File: src/rtl/calc_pkg.sv
// Address/select width helpers derived from the panel geometry.
package calc_pkg;
  function automatic int unsigned clog2_min1(input int unsigned v);
    return (v <= 2) ? 1 : 32'($clog2(v));
  endfunction

  function automatic int unsigned num_row_address_bits(input int unsigned pixel_height);
    return clog2_min1(pixel_height);
  endfunction

  function automatic int unsigned num_column_address_bits(input int unsigned pixel_width);
    return clog2_min1(pixel_width);
  endfunction

  function automatic int unsigned num_pixelcolorselect_bits(input int unsigned bytes_per_pixel);
    return clog2_min1(bytes_per_pixel);
  endfunction
endpackage

File: src/rtl/params_pkg.sv
// Default panel geometry shared by the display pipeline.
package params_pkg;
  localparam int unsigned BYTES_PER_PIXEL = 3;
  localparam int unsigned PIXEL_HEIGHT    = 32;
  localparam int unsigned PIXEL_WIDTH     = 64;
endpackage

File: src/rtl/control_cmd_dispatch.sv
// Command dispatcher: decodes an opcode byte, streams the payload to one subcommand
// engine, muxes that engine's RAM bus and aborts it after an inter-byte timeout.
module control_cmd_dispatch #(
  parameter int unsigned BYTES_PER_PIXEL = params_pkg::BYTES_PER_PIXEL,
  parameter int unsigned PIXEL_HEIGHT    = params_pkg::PIXEL_HEIGHT,
  parameter int unsigned PIXEL_WIDTH     = params_pkg::PIXEL_WIDTH,
  parameter int unsigned NUM_SUBCMD      = 4,
  parameter logic [7:0]  OPCODE_BASE     = 8'h41,
  parameter int unsigned TIMEOUT_CYCLES  = 4096,
  parameter int unsigned _UNUSED         = 0,
  localparam int unsigned RB = calc_pkg::num_row_address_bits(PIXEL_HEIGHT),
  localparam int unsigned CB = calc_pkg::num_column_address_bits(PIXEL_WIDTH),
  localparam int unsigned PB = calc_pkg::num_pixelcolorselect_bits(BYTES_PER_PIXEL),
  localparam int unsigned N  = NUM_SUBCMD
) (
  input  logic            clk,
  input  logic            reset,
  input  logic [7:0]      data_in,
  input  logic            enable,
  output logic [N-1:0]    sub_enable,
  output logic [7:0]      sub_data,
  output logic [N-1:0]    sub_reset,
  input  logic [N-1:0]    sub_done,
  input  logic [N-1:0]    sub_we,
  input  logic [N-1:0]    sub_as,
  input  logic [N*RB-1:0] sub_row,
  input  logic [N*CB-1:0] sub_col,
  input  logic [N*PB-1:0] sub_pixel,
  input  logic [N*8-1:0]  sub_do,
  output logic [RB-1:0]   row,
  output logic [CB-1:0]   column,
  output logic [PB-1:0]   pixel,
  output logic [7:0]      data_out,
  output logic            ram_write_enable,
  output logic            ram_access_start,
  output logic            busy,
  output logic            cmd_done,
  output logic            cmd_error
);

  localparam int unsigned SEL_W   = (N > 1) ? 32'($clog2(N)) : 1;
  localparam int unsigned TO_BITS = 32'($clog2(TIMEOUT_CYCLES));
  // _UNUSED has no effect on the hardware.
  localparam int unsigned WD_W    = ((TO_BITS > 16) ? TO_BITS : 16) + (_UNUSED & 0);
  localparam logic [WD_W-1:0] WD_LIMIT = WD_W'(TIMEOUT_CYCLES - 1);

  typedef enum logic [1:0] {IDLE, BUSY, ABORT} state_e;

  state_e             state_q, state_d;
  logic [SEL_W-1:0]   sel_q, sel_d;
  logic [WD_W-1:0]    wd_q, wd_d;
  logic               cmd_done_q, cmd_done_d;
  logic               cmd_error_q, cmd_error_d;
  logic               busy_q, busy_d;
  logic [N-1:0]       sub_reset_q, sub_reset_d;
  logic [7:0]         idx;
  logic               done_sel;

  logic [N-1:0]       sub_enable_c;
  logic [RB-1:0]      row_c;
  logic [CB-1:0]      column_c;
  logic [PB-1:0]      pixel_c;
  logic [7:0]         data_out_c;
  logic               we_c;
  logic               as_c;

  always_ff @(posedge clk or posedge reset) begin
    if (reset) begin
      state_q     <= IDLE;
      sel_q       <= '0;
      wd_q        <= '0;
      cmd_done_q  <= 1'b0;
      cmd_error_q <= 1'b0;
      busy_q      <= 1'b0;
      sub_reset_q <= '0;
    end else begin
      state_q     <= state_d;
      sel_q       <= sel_d;
      wd_q        <= wd_d;
      cmd_done_q  <= cmd_done_d;
      cmd_error_q <= cmd_error_d;
      busy_q      <= busy_d;
      sub_reset_q <= sub_reset_d;
    end
  end

  // Next state: opcode decode, completion, watchdog and one-cycle abort.
  always_comb begin
    state_d     = state_q;
    sel_d       = sel_q;
    wd_d        = wd_q;
    cmd_done_d  = 1'b0;
    cmd_error_d = 1'b0;
    sub_reset_d = '0;
    idx         = data_in - OPCODE_BASE;
    done_sel    = sub_done[sel_q];
    case (state_q)
      IDLE: begin
        wd_d = '0;
        if (enable) begin
          if (32'(idx) < N) begin
            sel_d   = SEL_W'(idx);
            state_d = BUSY;
          end else begin
            cmd_error_d = 1'b1;
          end
        end
      end
      BUSY: begin
        if (done_sel) begin
          state_d    = IDLE;
          cmd_done_d = 1'b1;
          wd_d       = '0;
        end else if (enable) begin
          wd_d = '0;
        end else if (wd_q >= WD_LIMIT) begin
          state_d            = ABORT;
          cmd_error_d        = 1'b1;
          sub_reset_d[sel_q] = 1'b1;
          wd_d               = '0;
        end else if (wd_q != '1) begin
          wd_d = wd_q + WD_W'(1);
        end
      end
      ABORT: begin
        state_d = IDLE;
        wd_d    = '0;
      end
      default: state_d = IDLE;
    endcase
    busy_d = (state_d != IDLE);
  end

  // Byte strobe and RAM bus follow the selected engine only while BUSY.
  always_comb begin
    sub_enable_c = '0;
    row_c        = '0;
    column_c     = '0;
    pixel_c      = '0;
    data_out_c   = '0;
    we_c         = 1'b0;
    as_c         = 1'b0;
    if (state_q == BUSY) begin
      sub_enable_c[sel_q] = enable & ~sub_done[sel_q];
      for (int i = 0; i < N; i++) begin
        if (sel_q == SEL_W'(i)) begin
          row_c      = sub_row[i*RB +: RB];
          column_c   = sub_col[i*CB +: CB];
          pixel_c    = sub_pixel[i*PB +: PB];
          data_out_c = sub_do[i*8 +: 8];
          we_c       = sub_we[i];
          as_c       = sub_as[i];
        end
      end
    end
  end

  assign sub_enable       = sub_enable_c;
  assign sub_data         = data_in;
  assign sub_reset        = sub_reset_q;
  assign row              = row_c;
  assign column           = column_c;
  assign pixel            = pixel_c;
  assign data_out         = data_out_c;
  assign ram_write_enable = we_c;
  assign ram_access_start = as_c;
  assign busy             = busy_q;
  assign cmd_done         = cmd_done_q;
  assign cmd_error        = cmd_error_q;

endmodule

File: config.mk
export PLATFORM = asap7
export DESIGN_NAME = control_cmd_dispatch
export DESIGN_NICKNAME = d
export VERILOG_FILES = /design/src/rtl/calc_pkg.sv /design/src/rtl/params_pkg.sv /design/src/rtl/control_cmd_dispatch.sv
export SDC_FILE = /design/constraint.sdc
export NUM_CORES = 1
export LEC_CHECK = 0
export ABC_AREA = 1
export BUFFER_PORTS_ARGS = -buffer_cell BUFx4_ASAP7_75t_R
export CAP_MARGIN = 15
export CORE_ASPECT_RATIO = 1.1
export CORE_MARGIN = 1
export CORE_UTILIZATION = 45
export CORNER = BC
export CTS_CLUSTER_DIAMETER = 8
export DETAILED_ROUTE_END_ITERATION = 10
export PLACE_DENSITY = 0.82
export SYNTH_ARGS = -nofsm -noshare
export SYNTH_HDL_FRONTEND = slang
export SYNTH_SLANG_ARGS = --single-unit
File: constraint.sdc
# times in ps, capacitances in fF
create_clock -name clk -period 475 [get_ports clk]
set_clock_uncertainty 15 [all_clocks]
set_input_delay 118.75 -clock clk [delete_from_list [all_inputs] [get_ports clk]]
set_output_delay 118.75 -clock clk [all_outputs]
set_load 0.5 [all_outputs]
Yosys cells after proc, flatten, opt, wreduce, memory -nomap -nowiden --
Index checks and enable logic that the tools add are counted.
Word-level totals: word-level logic and storage cells 89, output and inout bits 42, register bits 27
Operators by class: $add $sub $neg 2, equality and inequality tests 7, bitwise logic cells 3, reductions and logical operators 8, muxes and demuxes 58, $lt $le $gt $ge 4
Operator list (count):
- $mux 16 | 4
- $mux 8 | 5
- $pmux 16 s2 | 1
- $mux 6 | 5
- $mux 5 | 5
- $mux 2 | 10
- $mux 4 | 5
- $mux 1 | 19
- $add 16x1->16 const B | 1
- $ge 16x12->1 const B | 1
- $ne 16x16->1 const B | 1
- $lt 8x3->1 const B | 1
- $sub 8x7->8 const B | 1
- $eq 2x2->1 const B | 3
- $ne 5x5->1 const B | 1
- $and 4x4->4 | 1
- $eq 2x1->1 const B | 2
- $logic_not 2->1 | 2
- $pmux 2 s2 | 1
- $reduce_bool 2->1 | 2
- $lt 2x3->1 const B | 1
- $reduce_and 3->1 | 1
- $bmux 1 s2 | 1
- $demux 1 s2 | 1
- 7 further kinds | 7

Depth between registers and ports, before layout --
Gate-level depths: netlist of run 1.
depth after elaboration 8, gate-level depth with buffers 7, gate-level depth less buffers 6

Least setup slack after synthesis of run 1 --
OpenSTA, ideal clock, no wires.
kind input port to output port, start point input sub_done[0], end point output sub_enable[0], stages 4, slack 151.9 ps, buffers on the path 0, arrival 189.4 ps, cell sequence NAND2x1 -> AOI21x1 -> NOR3x2 -> AND3x1
On the way: cells in the longest elaborated chain, start to end 6
Ends and longest elaborated chain:
- from (decl) | line control_cmd_dispatch.sv:23 | input logic [N-1:0] sub_done,
- $bmux 1 s2 | line control_cmd_dispatch.sv:144 | sub_enable_c[sel_q] = enable & ~sub_done[sel_q];
- $mux 1 (implied by the code) | line control_cmd_dispatch.sv:144
- $not 1->1 | line control_cmd_dispatch.sv:144
- $and 1x1->1 | line control_cmd_dispatch.sv:144
- $and 4x4->4 (no source line)
- $mux 4 | line control_cmd_dispatch.sv:143 | if (state_q == BUSY) begin
- to (decl) | line control_cmd_dispatch.sv:20 | output logic [N-1:0] sub_enable,
No other way between the ends. The select of a mux whose other input is x is not followed.

Final worst setup path of run 1 --
start point register sel_q[0], end point output row[1]
On the way: cells in the longest elaborated chain, start to end 6
Ends and longest elaborated chain:
- from (decl) | line control_cmd_dispatch.sv:50 | logic [SEL_W-1:0] sel_q, sel_d;
- from (signal assigned) | line control_cmd_dispatch.sv:78 | sel_q <= sel_d;
- $logic_not 2->1 | line control_cmd_dispatch.sv:146 | if (sel_q == SEL_W'(i)) begin
- $mux 5 (3 in a row) | line control_cmd_dispatch.sv:146
- $mux 5 * | line control_cmd_dispatch.sv:146
- $mux 5 * | line control_cmd_dispatch.sv:143
- to (decl) | line control_cmd_dispatch.sv:30 | output logic [RB-1:0] row,
Every way passes the cells marked *; elsewhere a longest branch is shown, timed or not.

==> summary.md, run 1 <==
| Metric | Value |
|---|---|
| IO Port Bufs | `148` |
| Post-synth cell types | `28` |
| Clk pwr share | `20.9%` |
| Syn-to-layout area delta | `52.56%` |
| Share of cells above drive strength 1 | `52.21%` |
| WL/cell | `1.973 µm` |
| Post-Synthesis Cell Area | `31.35 µm²` |
| Post-Layout Inst Area | `47.82 µm²` |
| Leading post-synthesis cells by cell area | `DFFASRHQNx1 28%, AO22x1 19%, OA211x2 8.9%` |
| Post-synthesis sequential area ratio | `27.81%` |
| Fin crit share | `83.09%` |
| Final hold vios | `0` |
| Busiest grt layer | `M3` |
| Crit path cell chain | `INVx4 -> NAND2x1 -> INVx1 -> AO22x1 -> OA211x2 -> BUFx4` |
| Switching share of power | `37.25%` |
| Pleak | `26.89 nW` |
| Routing usage on M2 | `17.82%` |
| CP Class | `flop to output port` |
| Fin worst setup slack | `80.32 ps` |
| P_int | `0.1029 mW` |
| Synth warn | `1` |
| Post-CTS Resized | `0` |
| Drt first pass iters | `4` |
| Placement Cell Area | `47.52 µm²` |
| Post-synth top area share | `27.81%` |
| Critical path launch point type | `flop` |
| Worst path slowest cell | `DFFASRHQNx1` |
| Reg clk slew, reported paths | `31 ps` |
| Htree depth | `1` |
| CTS Buf Count | `3` |
| Sequential Power Share | `27.5%` |
| P_sw | `0.06109 mW` |
| Slew Limit Headroom | `56.04%` |
| Routed Antenna Nets | `0` |
| Outcome | `complete, no violations` |
| Crit-path max FO | `24` |
| Final Wtd Congestion | `0.5636` |
| Crit path max-delay family | `buffers and inverters` |
| PD cells | `3430 nW/µm²` |
| M3 usage | `19.09%` |
| Rows | `32` |
| Die H | `10.75 µm` |
| Vias per cell | `6.448` |
| # IOs | `149` |
| Starting Density | `46.02%` |
| Clock Sinks | `23` |
| Vias | `2895` |
| Total grt overflow | `0` |
| CTS tree | `done` |
| Commonest non-fill, non-tap cell in the layout | `BUFx4` |
| Antenna fix cells | `0` |
| CP max stage delay | `68 ps` |
| Core Box Area | `68.12 µm²` |
| Worst min path class | `flop to flop` |
| DR iter-0 viols | `45` |
| Vias in the first global route | `2928` |
| Leading area contributor after synthesis | `DFFASRHQNx1` |
| Post-CTS Hold Fix Bufs | `0` |
| Global-route wire length before repair | `1358 µm` |
| Min Tclk post-route | `394.7 ps` |
| Gr usage total | `10.01%` |
| Syn avg cell area | `0.1340 µm²` |
| Tot Pwr | `0.1640 mW` |
| Gate power share | `51.7%` |
| Arrival time worst endpoint | `261 ps` |
| VDD IR max | `1.213 mV` |
| Post-route setup TNS | `0 ps` |
| HPWL Detailed | `740.3 µm` |
| Peak Freq | `2.534 GHz` |
| Net count, final | `493` |
| CP endpoint kind | `output port` |
| Final-report max-slew violation count | `0` |
| Largest net degree at the start of global routing | `28` |
| #FFs+latches synth | `23` |
| Commonest non-fill, non-tap cells in the layout | `148 x BUFx4, 46 x AO22x1, 27 x INVx1` |
| DR DRC count | `0` |
| Clock latency on the worst-skew pair | `37 ps` |
| DIE AREA | `107.1 µm²` |
| M4 global-route usage | `7.478%` |
| DRT Wirelength | `886 µm` |
| Max Buffers Root-to-Sink | `2` |
| Horiz. Die Dim | `9.957 µm` |
| Max-Cap Viols | `0` |
| # setup viols final | `0` |
| Worst slew pin tran | `140.7 ps` |
| Critical path required time | `341 ps` |
| Cells after Synth | `234` |
| RSZ-0062 raised after global routing | `false` |
| WP buf/inv | `3` |
| Pre-CTS setup slack | `108.2 ps` |
| Post-route core utilization | `70.21%` |
| Post-CTS setup buffer count | `0` |
| CTS Root Cell | `BUFx2` |
## synthesized netlist by cell type
cell / n
BUFx2: 21
AO22x1: 46
AND3x1: 6
NOR3x1: 7
AOI21x1: 12
NAND2x2: 5
NAND3x2: 1
OA211x2: 24
XNOR2x2: 3
DFFASRHQNx1: 23
NOR2x2: 4
BUFx3: 1
OA21x2: 2
NOR3x2: 1
INVx4: 1
NAND3x1: 3
NAND2x1: 17
OR2x2: 2
AO21x1: 3
OAI22x1: 1
XOR2x2: 5
OAI21x1: 9
NOR2x1: 6
INVx1: 27
INVx2: 1
TIEHIx1: 1
BUFx6f: 1
AND4x1: 1
## tightest hold or removal path: stages (launching register included)
cell	delay [ps]
DFFASRHQNx1	42
INVx1	10
AOI21x1	8
AOI21x1	6
## cell type report
cell class,count,area (µm²)
Tie cell,23,1.006
Fill cell,389,20.30
Inverter,29,1.327
Sequential cell,23,8.719
Clock buffer,3,0.2187
Multi-Input combinational cell,158,19.49
Tap cell,64,1.866
Clock inverter,1,0.08748
Timing Repair Buffer,148,15.10
## cell families after synthesis
kind of cell           share of synthesized area [%]
AO/OA/AOI/OAI                                  37.95
XOR/XNOR                                       4.093
buffers and inverters                          9.860
flip-flops                                     27.81
other                                         0.1395
AND/OR/NAND/NOR                                20.14
## worst paths after layout
kind | endpoint | cells after the start | start | slack [ps]
worst min register to register | wd_q[10]$_DFFE_PP0P_ | 3 | wd_q[10]$_DFFE_PP0P_ | 35
max in group asynchronous | wd_q[8]$_DFFE_PP0P_ | 2 | reset | 319
worst max-delay path | row[1] | 6 | sel_q[0]$_DFFE_PP0P_ | 80
min in group asynchronous | cmd_error$_DFF_PP0_ | 2 | reset | 102
worst max register to register | wd_q[5]$_DFFE_PP0P_ | 6 | state_q[0]$_DFF_PP0_ | 197
worst min-delay path | wd_q[10]$_DFFE_PP0P_ | 3 | wd_q[10]$_DFFE_PP0P_ | 35
## sequential cells by signal (all words and copies together), names as in the netlist
register / flops
busy: 1
sel_q: 2
sub_reset: 4
wd_q: 12
cmd_error: 1
state_q: 2
cmd_done: 1
## per-stage QoR
step,cells,hold WS [ps]
after floorplan,256,31.49
after detailed placement,445,34.77
after global placement,445,33.21
final,449,34.89
after CTS,449,35.19
after global routing,449,36.48
## power by group through the flow
stage	Sequential, mW	Clock, mW	Combinational, mW
floorplan	0.0462	0	0.0484
global placement	0.0465	0	0.0839
detailed placement	0.0465	0	0.0846
CTS	0.0451	0.0346	0.0847
global route	0.0452	0.0367	0.0888
finish	0.0451	0.0342	0.0847
## layer usage
metal  up-vias  wire length (µm)
M6           0                 0
M3         245               388
M2        1438               261
M7           -                 0
M4          99               131
M5           0               106
M1        1113                 -
Power figures use the tool's default switching activity.
==> run 2: changes to the inputs <==
ABC_AREA = 0   (was 1)
CORE_UTILIZATION = 42   (was 45)
PLACE_DENSITY = 0.79   (was 0.82)
clock period = 340 ps   (was 475 ps; I/O delays follow)
==> summary.md, run 2 <==
| Metric | Value |
|---|---|
| Leading area contributor after synthesis | `DFFASRHQNx1` |
| Hold Startpoint | `wd_q[10]$_DFFE_PP0P_` |
| Net count, final | `547` |
| FF-to-FF End | `sub_reset[3]$_DFF_PP0_` |
| CP Class | `flop to output port` |
| Post-route setup TNS | `0 ps` |
| Synth warn | `1` |
| Vias in the first global route | `3189` |
| WL/cell | `1.786 µm` |
| Cells after Synth | `290` |
| Post-synth top flop | `DFFASRHQNx1` |
| Gr usage total | `9.539%` |
| Max Buffers Root-to-Sink | `2` |
| Final Wtd Congestion | `0.5945` |
| Starting Density | `43.90%` |
| # setup viols final | `0` |
| Vias | `3131` |
| Antenna fix cells | `0` |
| DIE AREA | `116.7 µm²` |
| Critical path required time | `240 ps` |
| Final-report max-slew violation count | `0` |
| Horiz. Die Dim | `10.39 µm` |
| Clock Sinks | `23` |
| Syn avg cell area | `0.1122 µm²` |
| Reg-to-reg slack, setup | `95 ps` |
| Post-synth ARST share | `100.0%` |
| DR DRC count | `0` |
| Rows | `33` |
| PD cells | `7032 nW/µm²` |
| Vias per cell | `6.200` |
| Worst min path class | `flop to flop` |
| Leading post-synthesis cells by cell area | `DFFASRHQNx1 27%, AO21x1 14%, AND2x2 13%` |
| IO Port Bufs | `148` |
| M3 usage | `17.41%` |
| Max-Cap Viols | `0` |
| Fin crit share | `96.73%` |
| Syn-to-layout area delta | `51.19%` |
| Post-synth cell types | `30` |
| Slew Limit Headroom | `55.56%` |
| Commonest non-fill, non-tap cell in the layout | `BUFx4` |
| Hold endpoint | `wd_q[10]$_DFFE_PP0P_` |
| Reg clk slew, reported paths | `29 ps` |
| Post-CTS Resized | `0` |
| Outcome | `complete, no violations` |
| Most frequent cell after synthesis | `AO21x1` |
| Final hold vios | `0` |
| Largest Register | `wd_q` |
| Global-route wire length before repair | `1448 µm` |
| Max reg flops | `12` |
| Total grt overflow | `0` |
| Launch point of the worst reg-to-reg path | `sel_q[0]$_DFFE_PP0P_` |
| Worst Hold Path Cells | `1` |
| Post-CTS setup buffer count | `0` |
| Die H | `11.23 µm` |
| Min Tclk post-route | `328.9 ps` |
| Commonest non-fill, non-tap cells in the layout | `148 x BUFx4, 51 x AO21x1, 49 x AND2x2` |
| CTS Buf Count | `3` |
| VDD IR max | `1.674 mV` |
| Clock latency on the worst-skew pair | `36 ps` |
| Htree depth | `1` |
| Post-CTS Hold Fix Bufs | `0` |
| CP endpoint kind | `output port` |
| Post-synth top area share | `26.80%` |
| Routed Antenna Nets | `0` |
| Critical path launch point type | `flop` |
| Worst-case reg-to-reg path depth | `6` |
| Post-Synthesis Cell Area | `32.53 µm²` |
| Largest net degree at the start of global routing | `55` |
| CTS Root Cell | `BUFx2` |
| Routing usage on M2 | `17.19%` |
| Drt first pass iters | `4` |
| Share of cells above drive strength 1 | `64.24%` |
| Pleak | `32.93 nW` |
| # IOs | `149` |
| Post-synth top cells | `51 x AO21x1, 49 x AND2x2, 27 x BUFx2` |
| Peak Freq | `3.041 GHz` |
| #FFs+latches synth | `23` |
| DR iter-0 viols | `61` |
| Post-synthesis sequential area ratio | `26.80%` |
| CTS tree | `done` |
| Crit-path max FO | `54` |
| HPWL Detailed | `746.4 µm` |
| RSZ-0062 raised after global routing | `false` |
| M4 global-route usage | `8.142%` |
| Core Box Area | `74.10 µm²` |
| Worst slew pin tran | `142.2 ps` |
| Busiest grt layer | `M3` |
| DRT Wirelength | `902 µm` |
| Arrival time worst endpoint | `229 ps` |
| Post-route core utilization | `66.37%` |
[run 2: cell types whose count changed after synthesis, sizes merged, moves of 8 or more]
cell	before	now
AND2	0	51
AO21	3	52
AO22	46	0
AOI21	12	2
NAND2	22	6
OAI21	9	1
OR2	2	27
[run 2: critical path: stages (launching register included)]
cell and delay [ps]:
DFFASRHQNx1 51, BUFx6f 26, AND2x2 27, AO21x1 15, OR2x2 16, OA211x2 25, BUFx4 19
[run 2: final cells by class]
type / count / area (µm²)
clock buffers: 4 / 0.4520
fillers: 444 / 24.92
inverters: 25 / 1.094
multi-input cells: 211 / 20.38
flip-flops and latches: 23 / 8.719
well taps: 66 / 1.925
tie cells: 23 / 1.006
repair buffers: 153 / 15.60
[run 2: where the power goes]
group          switching [mW]  internal, mW  leakage [nW]  total (mW)
sequential            0.00199        0.0615          2.33      0.0635
clock                  0.0316        0.0320         0.359      0.0636
combinational          0.0874         0.131          30.2       0.219
[run 2: worst max-delay path by stage]
stage,startpoint,endpoint
6_report,sel_q[0]$_DFFE_PP0P_,column[0]
5_1_grt,sel_q[0]$_DFFE_PP0P_,row[1]
4_1_cts,sel_q[0]$_DFFE_PP0P_,column[0]
3_5_place_dp,sub_do[21],data_out[5]
3_3_place_gp,sub_do[21],data_out[5]
2_1_floorplan,sel_q[0]$_DFFE_PP0P_,column[0]
[run 2: stage by stage]
step | std cells | power, mW | worst slack (ps) | area (µm²) | hold slack, ps
floorplan | 312 | 0.2295 | 82.99 | 33.49 | 22.28
finish | 505 | 0.3458 | 11.11 | 49.18 | 24.48
CTS | 505 | 0.3459 | 17.81 | 49.18 | 24.69
global placement | 501 | 0.2828 | 51.21 | 48.73 | 23.98
detailed placement | 501 | 0.2845 | 51.14 | 48.73 | 24.36
global route | 505 | 0.3587 | 6.496 | 49.18 | 25.29
[run 2: cell families (layout without fill, tap and decap cells)]
group                     after synthesis  after routing  synth area share (%)
xor gates and xnor gates                3              3                 1.479
DFF                                    23             23                 26.80
other                                   1             23                0.1345
buffers and inverters                  55            182                 10.40
and+or+nand+nor                       120            120                 34.29
AOI/OAI and AO/OA                      88             88                 26.89
[run 2: routing by layer]
layer,wire (µm),vias up
M4,172,68
M1,-,1255
M7,0,-
M6,0,0
M2,264,1528
M3,394,280
M5,71,0
==> run 3: changes to the inputs <==
PLACE_DENSITY = 0.77   (was 0.79)
==> summary.md, run 3 (synthesis gave the netlist of run 2 again) <==
| Metric | Value |
|---|---|
| HPWL Detailed | `723.6 µm` |
| Fin crit share | `95.61%` |
| Worst Hold Path Cells | `1` |
| Vias per cell | `6.119` |
| Reg clk slew, reported paths | `31 ps` |
| Routed Antenna Nets | `0` |
| Worst min path class | `flop to flop` |
| RSZ-0062 raised after global routing | `false` |
| Largest Register | `wd_q` |
| Worst path slowest cell | `DFFASRHQNx1` |
| Gate power share | `65.5%` |
| Clock latency on the worst-skew pair | `37 ps` |
| Fillcell total | `455` |
| CTS tree | `done` |
| WP buf/inv | `2` |
| Share of cells above drive strength 1 | `64.24%` |
| Reg-to-reg slack, setup | `96 ps` |
| Min Tclk post-route | `325.1 ps` |
| CP Class | `flop to output port` |
| Htree depth | `1` |
| Critical path required time | `240 ps` |
| # setup viols final | `0` |
| Launch point of the worst reg-to-reg path | `sel_q[0]$_DFFE_PP0P_` |
| Clock Sinks | `23` |
| Hold Startpoint | `wd_q[10]$_DFFE_PP0P_` |
| CP max stage delay | `51 ps` |
| Die H | `11.23 µm` |
| Sequential cell area | `8.719 µm²` |
| Post-route setup TNS | `0 ps` |
| Multi-input gate area | `20.38 µm²` |
| Hold endpoint | `wd_q[10]$_DFFE_PP0P_` |
| Gr usage total | `9.171%` |
| WL/cell | `1.733 µm` |
| Crit path max-delay family | `flip-flops` |
| Vias in the first global route | `3050` |
| Outcome | `complete, no violations` |
| Clk pwr share | `14.4%` |
| Worst-case reg-to-reg path depth | `6` |
| CTS Buf Count | `3` |
| Commonest non-fill, non-tap cell in the layout | `BUFx4` |
| Horiz. Die Dim | `10.39 µm` |
| DR iter-0 viols | `48` |
| # IOs | `149` |
| Placement Cell Area | `48.73 µm²` |
| Arrival time worst endpoint | `225 ps` |
| Crit path cell chain | `BUFx6f -> AND2x2 -> AO21x1 -> OR2x2 -> OA211x2 -> BUFx4` |
| Switching share of power | `37.15%` |
| Slew Limit Headroom | `57.11%` |
| Post-CTS Resized | `0` |
| Max-Cap Viols | `0` |
| Vias | `3090` |
| Largest net degree at the start of global routing | `55` |
| P_sw | `0.1223 mW` |
| Sequential Power Share | `20.1%` |
| Final Wtd Congestion | `0.5823` |
| Final hold vios | `0` |
| Net count, final | `547` |
| PD cells | `6716 nW/µm²` |
| CP endpoint kind | `output port` |
| Post-Layout Inst Area | `49.03 µm²` |
| DR DRC count | `0` |
| Final-report max-slew violation count | `0` |
| Commonest non-fill, non-tap cells in the layout | `148 x BUFx4, 51 x AO21x1, 49 x AND2x2` |
| Antenna fix cells | `0` |
| Starting Density | `43.90%` |
| Post-CTS Hold Fix Bufs | `0` |
| DRT Wirelength | `875 µm` |
| Rows | `33` |
| Crit-path max FO | `54` |
| Global-route wire length before repair | `1402 µm` |
| P_int | `0.2069 mW` |
| Peak Freq | `3.076 GHz` |
| Pleak | `32.77 nW` |
| FF-to-FF End | `sub_reset[0]$_DFF_PP0_` |
| Syn-to-layout area delta | `50.74%` |
| Max Buffers Root-to-Sink | `2` |
| Total grt overflow | `0` |
| VDD IR max | `2.387 mV` |
| CTS Root Cell | `BUFx2` |
| IO Port Bufs | `148` |
| Critical path launch point type | `flop` |
| Core Box Area | `74.10 µm²` |
| Drt first pass iters | `3` |
| Worst slew pin tran | `137.2 ps` |
| DIE AREA | `116.7 µm²` |
| Max reg flops | `12` |
| Post-CTS setup buffer count | `0` |
-- run 3: power groups by stage --
stage | sequential (mW) | combinational, mW | clock (mW)
after floorplan | 0.0645 | 0.165 | 0
after global placement | 0.0681 | 0.215 | 0
after detailed placement | 0.0681 | 0.216 | 0
after CTS | 0.0661 | 0.216 | 0.0484
after global routing | 0.0667 | 0.226 | 0.0503
final | 0.0661 | 0.216 | 0.0476
-- run 3: final cells by class --
cell class                 count  area share [%]
clock buffer                   3          0.4460
clock inverter                 1          0.1784
inverter                      25           2.230
multi-input combinational    211           41.57
sequential                    23           17.78
tap                           66           3.925
tie                           23           2.052
timing repair buffer         153           31.82
-- run 3: how the worst max path moves through the flow --
stage               slack, ps                  from  cells after the start     endpoint
floorplan                  83  sel_q[0]$_DFFE_PP0P_                      6    column[0]
global placement           52            sub_do[22]                      6  data_out[6]
detailed placement         52            sub_do[22]                      6  data_out[6]
CTS                        20  sel_q[0]$_DFFE_PP0P_                      6    column[0]
global route               13  sel_q[0]$_DFFE_PP0P_                      6       row[2]
finish                     15  sel_q[0]$_DFFE_PP0P_                      6       row[2]
-- run 3: worst reg2reg max path: stages (launching register included) --
cell and delay, ps:
DFFASRHQNx1 51, BUFx6f 26, NAND2x1 24, OA211x2 26, OA211x2 32, AND3x1 34, AND3x2 24
-- run 3: metrics by stage --
stage          total power [mW]  worst slack (ps)  util (%)  hold slack [ps]  instances
2_1_floorplan            0.2295             82.99         -            22.28        312
3_3_place_gp             0.2833             51.55     65.76            23.37        501
3_5_place_dp             0.2843             51.59     65.76            24.16        501
4_1_cts                  0.3308             19.84     66.17            24.57        505
5_1_grt                  0.3426             12.80     66.17            25.75        505
6_report                 0.3293             14.93     66.17            24.16        505
-- run 3: layer usage --
metal | GRT usage, % | wire (µm) | vias to the layer above
M1 | - | - | 1255
M2 | 16.93 | 268 | 1540
M3 | 16.66 | 380 | 229
M4 | 7.834 | 162 | 66
M5 | 4.026 | 63 | 0
M6 | 0 | 0 | 0
M7 | 0 | 0 | -
